**src/rtl/bcd_char_streamer.sv**
```systemverilog
// bcd_char_streamer: snapshots a packed BCD count and streams one ASCII char per digit, MSD first.
// Latency: first character valid one cycle after latch_in; one character per cycle while ready.
// Backpressure: valid/ready; all char_* outputs hold while char_ready_in is low.
module bcd_char_streamer #(
  parameter int DIGITS        = 8,
  parameter bit BLANK_LEADING = 1'b1,
  parameter int IDXW          = $clog2(DIGITS)
) (
  input  logic                  clk_in,
  input  logic                  reset_in,
  input  logic [4*DIGITS-1:0]   digits_in,
  input  logic                  overflow_in,
  input  logic                  latch_in,
  output logic                  char_valid_out,
  input  logic                  char_ready_in,
  output logic [7:0]            char_code_out,
  output logic [IDXW-1:0]       char_index_out,
  output logic                  char_last_out,
  output logic                  busy_out,
  output logic                  missed_latch_out
);

  typedef enum logic {S_IDLE, S_STREAM} state_t;

  localparam logic [IDXW-1:0] LAST_IDX = IDXW'(DIGITS - 1);

  state_t                state_q;
  logic [4*DIGITS-1:0]   snap_q;
  logic                  ovf_q;
  logic [IDXW-1:0]       idx_q;
  logic                  valid_q;
  logic                  busy_q;
  logic                  last_q;
  logic [7:0]            code_q;

  logic                  xfer;
  logic                  final_xfer;
  logic [IDXW-1:0]       idx_d;

  // ASCII for screen position pos of a snapshot; position 0 is the most significant digit.
  // Blanking needs every strictly more significant digit to be zero; any non-zero nibble,
  // including an invalid one, ends the blanked run.
  function automatic logic [7:0] char_at(input logic [4*DIGITS-1:0] snap,
                                         input logic                ovf,
                                         input logic [IDXW-1:0]     pos);
    logic [3:0] d;
    logic       zero_above;
    logic [7:0] c;
    d          = 4'd0;
    zero_above = 1'b1;
    for (int k = 0; k < DIGITS; k++) begin
      if (k < int'(pos) && snap[4*(DIGITS-1-k) +: 4] != 4'd0) zero_above = 1'b0;
      if (k == int'(pos)) d = snap[4*(DIGITS-1-k) +: 4];
    end
    if (ovf)
      c = 8'h2D;
    else if (d > 4'd9)
      c = 8'h3F;
    else if (BLANK_LEADING && zero_above && d == 4'd0 && pos != LAST_IDX)
      c = 8'h20;
    else
      c = {4'h3, d};
    return c;
  endfunction

  assign xfer       = valid_q & char_ready_in;
  assign final_xfer = xfer & (idx_q == LAST_IDX);
  assign idx_d      = idx_q + IDXW'(1);

  // A strobe that arrives mid-frame is dropped; flag it in the same cycle it is seen.
  assign missed_latch_out = busy_q & latch_in & ~final_xfer & ~reset_in;

  assign char_valid_out = valid_q;
  assign char_code_out  = code_q;
  assign char_index_out = idx_q;
  assign char_last_out  = last_q;
  assign busy_out       = busy_q;

  // Frame FSM: snapshot on strobe, advance index on each accepted character, chain frames back-to-back.
  always_ff @(posedge clk_in) begin
    if (reset_in) begin
      state_q <= S_IDLE;
      snap_q  <= '0;
      ovf_q   <= 1'b0;
      idx_q   <= '0;
      valid_q <= 1'b0;
      busy_q  <= 1'b0;
      last_q  <= 1'b0;
      code_q  <= 8'h20;
    end else begin
      case (state_q)
        S_IDLE: begin
          if (latch_in) begin
            state_q <= S_STREAM;
            snap_q  <= digits_in;
            ovf_q   <= overflow_in;
            idx_q   <= '0;
            valid_q <= 1'b1;
            busy_q  <= 1'b1;
            last_q  <= 1'b0;
            code_q  <= char_at(digits_in, overflow_in, '0);
          end
        end
        S_STREAM: begin
          if (final_xfer) begin
            if (latch_in) begin
              // Back-to-back frame: new snapshot, restart at the left edge with no gap.
              snap_q  <= digits_in;
              ovf_q   <= overflow_in;
              idx_q   <= '0;
              last_q  <= 1'b0;
              code_q  <= char_at(digits_in, overflow_in, '0);
            end else begin
              state_q <= S_IDLE;
              idx_q   <= '0;
              valid_q <= 1'b0;
              busy_q  <= 1'b0;
              last_q  <= 1'b0;
              code_q  <= 8'h20;
            end
          end else if (xfer) begin
            idx_q  <= idx_d;
            last_q <= (idx_d == LAST_IDX);
            code_q <= char_at(snap_q, ovf_q, idx_d);
          end
        end
        default: begin
          state_q <= S_IDLE;
          valid_q <= 1'b0;
          busy_q  <= 1'b0;
          last_q  <= 1'b0;
        end
      endcase
    end
  end

endmodule

```
**config.mk**
```make
export PLATFORM = asap7
export DESIGN_NAME = bcd_char_streamer
export DESIGN_NICKNAME = d
export VERILOG_FILES = /design/src/rtl/bcd_char_streamer.sv
export SDC_FILE = /design/constraint.sdc
export NUM_CORES = 1
export LEC_CHECK = 0
export BUFFER_PORTS_ARGS = -buffer_cell BUFx2_ASAP7_75t_R
export CAP_MARGIN = 20
export CORE_MARGIN = 3
export CORE_UTILIZATION = 41
export CORNER = WC
export CTS_BUF_LIST = BUFx4_ASAP7_75t_R
export DETAILED_ROUTE_END_ITERATION = 7
export PLACE_DENSITY = 0.64
export SYNTH_ARGS = -nofsm -noshare
export SYNTH_HDL_FRONTEND = slang
export SYNTH_SLANG_ARGS = --single-unit
```
**constraint.sdc**
```tcl
# times in ps, capacitances in fF
create_clock -name clk_in -period 420 [get_ports clk_in]
set_clock_uncertainty 15 [all_clocks]
set_input_delay 42 -clock clk_in [delete_from_list [all_inputs] [get_ports clk_in]]
set_output_delay 42 -clock clk_in [all_outputs]
set_load 1 [all_outputs]
```
# Yosys cells after proc, flatten, opt, wreduce, memory -nomap -nowiden
# Index checks and enable logic that the tools add are counted.
# op_classes
add_sub_neg	1
magnitude_cmp	9
eq_ne	14
mux	55
bitwise	8
reduce_logical	21
# ops
cell	n
32-bit 2-to-1 mux	2
32-bit one-hot mux with 2 select lines	1
4-bit 2-to-1 mux	12
8-bit 2-to-1 mux	6
4-bit nonzero test	7
1-bit 2-to-1 mux	21
5-bit 2-to-1 mux	4
8-bit one-hot mux with 2 select lines	1
3-bit equality test, first input constant	4
1-bit logical AND	9
3-bit < comparator, first input constant	3
3-bit 2-to-1 mux	3
4-bit > comparator, second input constant	2
4-bit zero test	2
1-bit one-hot mux with 2 select lines	4
2-bit by 3-bit equality test with 1-bit output, first input constant	2
3-bit equality test, second input constant	2
1-bit by 3-bit < comparator with 1-bit output, first input constant	2
2-bit by 3-bit < comparator with 1-bit output, first input constant	2
3-bit one-hot mux with 2 select lines	1
1-bit bitwise AND	5
2-bit != test, second input constant	2
3-bit by 1-bit adder with 3-bit output, second input constant	1
1-bit by 3-bit equality test with 1-bit output, first input constant	1
other kinds (7)	9
# word_totals
ff_bits	47
in_bits	37
output_inout_bits	15

# Depth between registers and ports, before layout
# Gate-level depths: netlist of run 1.
# logic_depth
depth_word	23
depth_mapped	10
ltp_nobuf	6

# Least setup slack after synthesis of run 1
# Ideal clock, no wire load.
# synth_timing
path_type	register to register
start	register idx_q[1] (netlist: char_index_out[1])
end	register snap_q[30]
setup_time_ps	27.3
arrival_ps	415.9
t_required_ps	377.7
setup_slack_ps	-38.2
path_stages_with_launch	11
path_buffers	4
path_cell_list	DFFHQNx1 BUFx6f NOR2x2 AND4x2 OR2x2 BUFx6f NAND2x2 BUFx3 NAND2x1 OA211x2 BUFx3
# synth_via
elab_chain_cells	3
# synth_lines
element	line_no	rtl
start: declaration	30	logic [IDXW-1:0] idx_q;
start signal: assignment	122	idx_q <= idx_d;
3-bit equality test	67	assign final_xfer = xfer & (idx_q == LAST_IDX);
1-bit bitwise AND	67	
2-bit by 1-bit != test with 1-bit output (no source line)	--	
end signal: assignment	95	snap_q <= digits_in;
end signal: assignment	108	snap_q <= digits_in;
end: declaration	28	logic [4*DIGITS-1:0] snap_q;
# No other way between the ends.
# A chain may end at the register's enable or synchronous reset.

# Worst setup path after layout of run 1
# layout_timing
start	register idx_q[0] (netlist: char_index_out[0])
end	register code_q[0] (netlist: char_code_out[0])
# layout_via
elab_chain_cells	23
elab_cells_between_ends	61
classes_between	add/sub: 1; order compare: 8; eq/ne: 10; mux: 29; bitwise: 1; reduce/logical: 12
# layout_lines
element	line_no	rtl
3-bit by 1-bit adder with 3-bit output	68	assign idx_d = idx_q + IDXW'(1);
3-bit zero test	53	if (k == int'(pos)) d = snap[4*(DIGITS-1-k) +: 4];
4-bit 2-to-1 mux (8 in series)	53	
4-bit 2-to-1 mux	121	end else if (xfer) begin
4-bit 2-to-1 mux	105	if (final_xfer) begin
4-bit 2-to-1 mux	91	case (state_q)
4-bit 2-to-1 mux	81	if (reset_in) begin
4-bit zero test	59	else if (BLANK_LEADING && zero_above && d == 4'd0 && pos != LAST_IDX)
1-bit logical AND (2 in series)	59	
5-bit 2-to-1 mux	59	
5-bit 2-to-1 mux	57	else if (d > 4'd9)
5-bit 2-to-1 mux	55	if (ovf)
8-bit 2-to-1 mux	121	
8-bit 2-to-1 mux	105	
8-bit one-hot mux with 2 select lines	91	
end signal: assignment	101	code_q <= char_at(digits_in, overflow_in, '0);
end signal: assignment	112	code_q <= char_at(digits_in, overflow_in, '0);
end signal: assignment	124	code_q <= char_at(snap_q, ovf_q, idx_d);
end: declaration	34	logic [7:0] code_q;
# Parallel ways exist; a longest one is shown, timed or not. The select of a mux whose other input is x is not followed.

==> impl_metrics.json, run 1 <==
{
  "ys_types": 37,
  "die_height_um": 15.9,
  "switchingPower_uw": 61.5,
  "grt_max_degree": 34,
  "dieArea_um2": 252,
  "clk_pin_slew_ps": 40,
  "nFillCells": 502,
  "cts_inserted_buffers": 5,
  "grt_use_total": 0.0416,
  "num_vias": 2930,
  "routed_wirelength_um": 886,
  "cp-end-kind": "flip-flop",
  "grt_overflow_total": 0,
  "dr.first_iter.drc_count": 70,
  "start_util": 0.431,
  "fin_ws_ps": -24.3,
  "tightest_slew_ps": 153,
  "vdd_drop_max_mv": 1.76,
  "swShare": 0.276,
  "status": "finished, violations left",
  "cts.sink_count": 44,
  "slowest_delay_ps": 104,
  "slowest_stage": "DFFHQNx1",
  "htreeDepth": 2,
  "route.detailed.drc": 0,
  "maxSlewHeadroom": 0.521,
  "slew_viol_final": 0,
  "antenna_left": 0,
  "p_per_area_mw_per_mm2": 4800,
  "nets": 420,
  "clockRootBuffer": "BUFx4",
  "min_path_type": "input port to flip-flop",
  "die_x_um": 15.9,
  "yosysWarnings": 1,
  "rows": 35,
  "power_frac_comb": 0.259,
  "power_frac_clock": 0.242,
  "pwr-share-seq": 0.498,
  "wl_m2_um": 369,
  "period_needed_ps": 444,
  "period_share": 1.06,
  "synth_cells": 315,
  "grt_pass1_vias": 2671,
  "final_util": 0.501,
  "worstPathMaxFanout": 5,
  "synth_compound_area_frac": 0.292,
  "core-area_um2": 92.9,
  "fmax_mhz": 2250,
  "syn_to_final_growth_pct": 16.2,
  "critPathKind": "flip-flop to flip-flop",
  "p_int_uw": 161,
  "power_leakage_nw": 580,
  "first_pass_iters": 5,
  "synthAdderAreaFrac": 0,
  "globalplace.congestion": 0.564,
  "clk_path_buf_depth": 2,
  "diodes": 0,
  "rsz0062_at_grt": "yes",
  "power_uw": 223,
  "violations": "setup timing",
  "dp_hpwl_um": 687,
  "ys_seq_elements": 44,
  "yosys.area_share.simple": 0.200,
  "port-buffer-count": 48,
  "cp-start-kind": "flip-flop",
  "wire_per_inst_um": 1.95,
  "cts_tree": "done",
  "drive_gt1_frac": 0.568,
  "maxCapViolations": 0,
  "yosysSeqAreaShare": 0.320,
  "required_ps": 469,
  "stdcell_count": 454,
  "io_pins": 52,
  "grt_pass1_wl_mm": 1.34,
  "synth_area_per_cell_um2": 0.127,
  "cp_cell_sequence": "BUFx6f -> NOR2x2 -> AND4x2 -> BUFx3 -> AO21x1 -> AO21x1 -> OA211x2 -> OA31x2",
  "clock_latency_ps": 83,
  "syn-cell-area_um2": 40.0,
  "wl_m4_um": 96,
  "path_common_cell": "AO21x1",
  "via_per_inst": 6.45,
  "synth_comb_area_leader": "compound AO/OA/AOI/OAI gates",
  "hold_violations": 0,
  "dp.cells": 407,
  "worstPathArrival_ps": 493,
  "setup_viol": 30,
  "finalSetupTns_ps": -529,
  "dr_wl_m3_um": 358,
  "synthXorXnorAreaFrac": 0.00401
}
-- flip-flops by register name (all words and copies together) (netlist names) --
name            cells
busy_out            1
char_code_out       5
char_index_out      3
char_last_out       1
ovf_q               1
snap_q             32
state_q             1
-- power by group through the flow --
stage	logic (mW)	clock network (mW)	registers, mW
2_1_floorplan	0.0512	0	0.115
6_report	0.0579	0.0541	0.111
4_1_cts	0.0580	0.0546	0.111
3_3_place_gp	0.0524	0	0.115
3_5_place_dp	0.0525	0	0.115
5_1_grt	0.0612	0.0567	0.112
-- cells in the final DEF, fill, tap and decap left out, types with 5 or more instances in the layout --
cell / instances
AND2x2: 11
OR2x2: 5
OR3x1: 5
BUFx6f: 6
INVx1: 17
OA21x2: 15
AO21x1: 20
BUFx3: 7
OA211x2: 41
OR4x1: 7
NOR2x1: 5
DFFHQNx1: 44
BUFx2: 106
BUFx4: 6
NAND2x1: 34
AND4x1: 9
-- final cells by class --
class | count | area, um^2 | share of cell area
Sequential cell | 44 | 12.8 | 0.276
Multi-Input combinational cell | 186 | 19.9 | 0.428
Clock inverter | 2 | 0.146 | 0.00313
Inverter | 22 | 1.11 | 0.0238
Tap cell | 70 | 2.04 | 0.0439
Tie cell | 3 | 0.131 | 0.00282
Timing Repair Buffer | 121 | 9.74 | 0.209
Clock buffer | 6 | 0.612 | 0.0132
-- logic make-up after synthesis --
group                  Yosys count
flip-flops                      44
XOR/XNOR                         1
AO/OA/AOI/OAI                   99
buffers and inverters           83
AND/OR/NAND/NOR                 86
other                            2
-- critical path: cells and delay by family (launching register included) --
kind                   cells  cell delay [ps]
AOI/OAI and AO/OA          4              146
buffers and inverters      2               77
DFF                        1              104
and+or+nand+nor            2               82
-- metrics by stage --
step	setup slack (ps)	instance area [um^2]	hold WS, ps
3_5_place_dp	-13.9	42.5	55.6
5_1_grt	-36.3	46.5	8.52
3_3_place_gp	-11.2	42.5	56.6
2_1_floorplan	-30.9	40.2	21.9
6_report	-24.3	46.5	6.48
4_1_cts	-21.5	46.3	6.35
-- path summary, 6_finish.rpt --
check	startpoint	endpoint	slack [ps]	depth (start not counted)
setup reg to reg	char_index_out[0]	char_code_out[0]	-24	8
setup / recovery	char_index_out[0]	char_code_out[0]	-24	8
hold / removal	reset_in	char_index_out[0]	6	4
hold reg to reg	char_last_out	char_last_out	106	3
-- synthesized netlist by cell type --
cell type / instances / share of area
AO221x1: 2 / 0.0073
BUFx6f: 7 / 0.025
XNOR2x2: 1 / 0.0040
NAND2x1: 34 / 0.074
NOR2x2: 1 / 0.0036
AND3x1: 4 / 0.0087
NOR2x1: 5 / 0.011
AND4x2: 1 / 0.0029
OAI21x1: 4 / 0.012
TIELOx1: 1 / 0.0011
OR4x1: 7 / 0.018
AOI211x1: 1 / 0.0044
BUFx3: 34 / 0.074
INVx2: 2 / 0.0029
OR2x2: 5 / 0.011
AOI21x1: 4 / 0.012
BUFx12f: 4 / 0.026
NAND2x2: 1 / 0.0036
OA211x2: 41 / 0.12
AND4x1: 9 / 0.023
OR5x1: 1 / 0.0029
AO32x1: 3 / 0.0087
AO21x1: 20 / 0.044
INVx3: 1 / 0.0018
AO22x1: 1 / 0.0033
BUFx2: 16 / 0.029
DFFHQNx1: 44 / 0.32
TIEHIx1: 1 / 0.0011
NOR3x1: 1 / 0.0040
AOI22x1: 1 / 0.0036
INVx4: 1 / 0.0022
OA31x2: 3 / 0.016
INVx1: 18 / 0.020
OR3x1: 5 / 0.011
AO211x2: 4 / 0.023
OA21x2: 15 / 0.038
AND2x2: 12 / 0.026
-- repair_timing --
item / CTS / global route
hold buffers: 35 / 0
gates resized for setup: 10 / 1
pin swaps: 5 / 0
setup buffers: 0 / 3
endpoints found under the hold margin: 34 / 0
gates cloned: 1 / 0
setup endpoints to repair: 28 / 38
-- layer usage --
metal  global-route usage  part of all wire
M3                 0.0699              0.40
M2                 0.0946              0.42
M7                      0                 0
M6                      0                 0
M4                 0.0204              0.11
M5                 0.0198             0.070
(Power assumes the default switching activity.)
==> run 2, diff against run 1 <==
--- a/config.mk
+++ b/config.mk
@@ -12,6 +12,7 @@
 export CORNER = WC
 export CTS_BUF_LIST = BUFx4_ASAP7_75t_R
 export DETAILED_ROUTE_END_ITERATION = 7
+export MAX_ROUTING_LAYER = M5
 export PLACE_DENSITY = 0.64
 export SYNTH_ARGS = -nofsm -noshare
 export SYNTH_HDL_FRONTEND = slang
==> run 2 against run 1 <==
Critical path type unchanged. Largest cell class unchanged. The run still ends with setup timing unresolved. Core utilization grew 0.078 points. Clock power shrank 3.9%. Critical path depth shrank 1. Flip-flop and latch count is the same. Cell count is the same.
==> impl_metrics.json, run 2 (same netlist as run 1, synthesis figures left out) <==
{
  "status": "finished, violations left",
  "violations": "setup timing",
  "fin_ws_ps": -17.3,
  "tightest_slew_ps": 148,
  "worstPathMaxFanout": 10,
  "vdd_drop_max_mv": 1.57,
  "cts_inserted_buffers": 5,
  "maxCapViolations": 0,
  "dp.cells": 408,
  "critPathKind": "flip-flop to flip-flop",
  "io_pins": 52,
  "stdcell_count": 454,
  "rows": 35,
  "syn_to_final_growth_pct": 16.4,
  "nets": 420,
  "fmax_mhz": 2290,
  "cp-end-kind": "flip-flop",
  "finalSetupTns_ps": -224,
  "grtUsagem4": 0.0204,
  "antenna_left": 0,
  "power_leakage_nw": 577,
  "crit_family": "simple AND/OR/NAND/NOR gates",
  "via_per_inst": 6.44,
  "required_ps": 485,
  "wire_per_inst_um": 2.01,
  "start_util": 0.431,
  "drive_gt1_frac": 0.570,
  "cts.sink_count": 44,
  "die_height_um": 15.9,
  "top_register": "snap_q",
  "grt_overflow_total": 0,
  "pre_cts_ws_ps": -12.4,
  "dp_hpwl_um": 696,
  "slew_viol_final": 0,
  "route.detailed.drc": 0,
  "place_area_um2": 42.5,
  "min_path_type": "input port to flip-flop",
  "die_x_um": 15.9,
  "clockRootBuffer": "BUFx4",
  "slowest_stage": "DFFHQNx1",
  "port-buffer-count": 48,
  "clk_pin_slew_ps": 40,
  "rsz0062_at_grt": "yes",
  "busiest_layer": "M2",
  "dr.first_iter.drc_count": 71,
  "grt_max_degree": 34,
  "timing.critical_path.buf_inv": 2,
  "cts_tree": "done",
  "period_share": 1.04,
  "use_m2": 0.0987,
  "largest_register_ffs": 32,
  "m3_usage": 0.0792,
  "period_needed_ps": 437,
  "power_uw": 222,
  "p_per_area_mw_per_mm2": 4770,
  "cp-start-kind": "flip-flop",
  "slowest_delay_ps": 92,
  "clk_path_buf_depth": 2,
  "final_util": 0.502,
  "mostFrequentLayoutCell": "BUFx2",
  "mostFrequentLayoutCells": "105 x BUFx2, 44 x DFFHQNx1, 41 x OA211x2, 33 x NAND2x1, 20 x AO21x1",
  "htreeDepth": 2,
  "grt_pass1_vias": 2744,
  "first_pass_iters": 4,
  "final_cell_area_um2": 46.6,
  "setup_viol": 29,
  "min_from": "reset_in",
  "cp_cell_sequence": "BUFx6f -> INVx3 -> AND2x2 -> AO32x1 -> OR4x1 -> OR5x1 -> OA211x2",
  "hold_violations": 0,
  "grt_use_total": 0.0568,
  "dieArea_um2": 252,
  "routed_wirelength_um": 913,
  "hold_slack_ps": 12.7,
  "num_vias": 2925,
  "worstPathArrival_ps": 503,
  "globalplace.congestion": 0.626,
  "grt_pass1_wl_mm": 1.43,
  "r2r-start": "char_index_out[0]",
  "clock_latency_ps": 83,
  "maxSlewHeadroom": 0.536,
  "crit_start": "char_index_out[0]",
  "diodes": 0,
  "core-area_um2": 92.9
}
[run 2: changes by cell type in the layout (fill, tap and decap cells not counted), sizes merged]
cell  before  now
BUF      127  126
INV       24   25
[run 2: area by class of cell]
type	count	area (um^2)
well taps	70	2.04
fillers	517	46.3
clock inverters	3	0.219
inverters	22	1.08
repair buffers	121	9.87
flip-flops and latches	44	12.8
multi-input cells	186	19.9
tie cells	3	0.131
clock buffers	5	0.510
[run 2: where the power goes]
group | switching [mW] | leakage (nW) | internal [mW]
Combinational | 0.0243 | 444 | 0.0343
Sequential | 0.00533 | 122 | 0.106
Clock | 0.0328 | 11.4 | 0.0192
[run 2: worst min-delay path, stage by stage]
cell and delay (ps):
BUFx2 19, BUFx2 26, BUFx2 26, NOR2x1 20
[run 2: what timing repair did]
item / in CTS / in global routing
pin swaps: 1 / 0
setup buffers: 0 / 1
gates cloned: 2 / 0
hold buffers: 35 / 0
endpoints found under the hold margin: 34 / 0
gates resized for setup: 7 / 5
setup endpoints to repair: 27 / 38
[run 2: path summary, 6_finish.rpt]
check,to,slack (ps),cells past startpoint
max,char_code_out[4],-17,7
min,char_index_out[0],13,4
max reg2reg,char_code_out[4],-17,7
min reg2reg,char_last_out,106,3
[run 2: routing by layer]
layer  up-vias  wire, um
M2        1544       371
M7           -         0
M6           0         0
M1        1199         -
M4          32        93
M5           0        51
M3         150       397
==> run 3, diff against run 2 <==
--- a/config.mk
+++ b/config.mk
@@ -6,7 +6,7 @@
 export NUM_CORES = 1
 export LEC_CHECK = 0
 export BUFFER_PORTS_ARGS = -buffer_cell BUFx2_ASAP7_75t_R
-export CAP_MARGIN = 20
+export CAP_MARGIN = 15
 export CORE_MARGIN = 3
 export CORE_UTILIZATION = 41
 export CORNER = WC
--- a/constraint.sdc
+++ b/constraint.sdc
@@ -3,4 +3,4 @@
 set_clock_uncertainty 15 [all_clocks]
 set_input_delay 42 -clock clk_in [delete_from_list [all_inputs] [get_ports clk_in]]
 set_output_delay 42 -clock clk_in [all_outputs]
-set_load 1 [all_outputs]
+set_load 2 [all_outputs]
==> run 3 against run 2 <==
The flow still finishes with violations (setup timing). Cell count fell by 0.88%. Global-route usage fell by 0.16 points. Fmax rose by 1.2%. Setup slack improved by 5.3 ps. Sequential power barely moved. Routed wire length fell by 1.8%. Combinational power fell by 0.7%. Die area did not move. Clock power rose by 2%.
==> impl_metrics.json, run 3 (same netlist as run 1, synthesis figures left out) <==
{
  "min_path_type": "input port to flip-flop",
  "r2r_slack_ps": -12,
  "status": "finished, violations left",
  "nets": 416,
  "top_register": "snap_q",
  "tightest_slew_ps": 152,
  "port-buffer-count": 48,
  "grt_overflow_total": 0,
  "violations": "setup timing",
  "grt_pass1_wl_mm": 1.38,
  "power_leakage_nw": 577,
  "dp_hpwl_um": 694,
  "first_pass_iters": 4,
  "final_cell_area_um2": 46.2,
  "worstPathMaxFanout": 22,
  "p_int_uw": 161,
  "period_needed_ps": 432,
  "grt_max_degree": 34,
  "clk_pin_slew_ps": 37,
  "clock_latency_ps": 83,
  "maxSlewHeadroom": 0.524,
  "globalplace.congestion": 0.650,
  "route.detailed.drc": 0,
  "pwr-share-seq": 0.500,
  "via_per_inst": 6.50,
  "clk_path_buf_depth": 2,
  "power_frac_clock": 0.237,
  "place_area_um2": 42.2,
  "nFillCells": 516,
  "antenna_left": 0,
  "mostFrequentLayoutCell": "BUFx2",
  "worstPathArrival_ps": 497,
  "rsz0062_at_grt": "yes",
  "core-area_um2": 92.9,
  "grt_pass1_vias": 2703,
  "dr_wl_m3_um": 394,
  "wl_m2_um": 358,
  "num_vias": 2926,
  "period_share": 1.03,
  "use_m2": 0.0938,
  "fmax_mhz": 2310,
  "die_x_um": 15.9,
  "finalSetupTns_ps": -206,
  "vdd_drop_max_mv": 1.43,
  "slew_viol_final": 0,
  "pre_cts_ws_ps": -12.4,
  "dieArea_um2": 252,
  "grt_use_total": 0.0551,
  "io_pins": 52,
  "cts_inserted_buffers": 5,
  "maxCapViolations": 0,
  "cp-end-kind": "flip-flop",
  "diodes": 0,
  "power_frac_comb": 0.263,
  "cp_cell_sequence": "BUFx6f -> NOR2x2 -> AND4x2 -> OR2x2 -> NAND2x2 -> BUFx12f -> BUFx3 -> OA211x2",
  "cts.sink_count": 44,
  "largest_register_ffs": 32,
  "slowest_delay_ps": 97,
  "power_uw": 223,
  "cp-start-kind": "flip-flop",
  "swShare": 0.276,
  "required_ps": 484,
  "slowest_stage": "DFFHQNx1",
  "fin_ws_ps": -12.1,
  "syn_to_final_growth_pct": 15.5,
  "routed_wirelength_um": 897,
  "drive_gt1_frac": 0.563,
  "final_util": 0.498,
  "busiest_layer": "M2",
  "setup_viol": 28,
  "hold_violations": 0,
  "start_util": 0.431,
  "htreeDepth": 2,
  "grtUsagem4": 0.0209,
  "die_height_um": 15.9,
  "switchingPower_uw": 61.4,
  "critPathKind": "flip-flop to flip-flop",
  "wire_per_inst_um": 1.99,
  "mostFrequentLayoutCells": "102 x BUFx2, 44 x DFFHQNx1, 41 x OA211x2, 34 x NAND2x1, 20 x AO21x1",
  "p_per_area_mw_per_mm2": 4820,
  "m3_usage": 0.0771,
  "clockRootBuffer": "BUFx4",
  "wl_m4_um": 96,
  "cts_tree": "done",
  "dr.first_iter.drc_count": 98,
  "rows": 35
}
==> run 3: cell count changes in the layout (fill, tap and decap cells not counted), sizes merged <==
cell and delta:
INV -1, BUF -3
==> run 3: critical path: cells and delay by family (launching register included) <==
family | cells | cell delay (ps)
flip-flops | 1 | 97
AND/OR/NAND/NOR | 4 | 146
buffers and inverters | 3 | 120
AO/OA/AOI/OAI | 1 | 47
==> run 3: what timing repair did <==
action	in CTS	in global routing
cloned	0	0
setup buffers	0	2
resized for setup	13	1
setup endpoints to repair	26	38
pin swaps	0	1
hold buffers	34	1
endpoints found under the hold margin	33	1
==> run 3: path summary, 6_finish.rpt <==
path                     startpoint           endpoint  cells after the start
setup / recovery  char_index_out[0]          snap_q[2]                      8
hold / removal             reset_in  char_index_out[0]                      4
setup reg to reg  char_index_out[0]          snap_q[2]                      8
hold reg to reg       char_last_out      char_last_out                      3
==> run 3: per-layer routing <==
| metal | share of wire | up-vias |
|---|---|---|
| M6 | 0 | 0 |
| M7 | 0 | - |
| M5 | 0.054 | 0 |
| M2 | 0.40 | 1548 |
| M3 | 0.44 | 151 |
| M1 | - | 1191 |
| M4 | 0.11 | 36 |
==> run 3: area by class of cell <==
type	instances	area, um^2	area share
multi-input cells	186	19.9	0.430
flip-flops and latches	44	12.8	0.278
repair buffers	117	9.48	0.205
well taps	70	2.04	0.0442
inverters	22	1.11	0.0240
clock buffers	6	0.612	0.0132
clock inverters	2	0.131	0.00284
tie cells	3	0.131	0.00284
==> run 3: per-stage QoR <==
stage	hold slack (ps)	std cells
6_report	8.30	450
5_1_grt	8.72	450
4_1_cts	0.567	447
3_5_place_dp	54.4	405
3_3_place_gp	55.0	405
2_1_floorplan	21.9	316
==> run 3: power groups by stage <==
stage	combinational, mW	sequential [mW]	clock, mW
after floorplan	0.0520	0.115	0
after global placement	0.0527	0.115	0
after detailed placement	0.0529	0.115	0
after CTS	0.0585	0.111	0.0534
after global routing	0.0616	0.112	0.0567
final	0.0586	0.111	0.0528
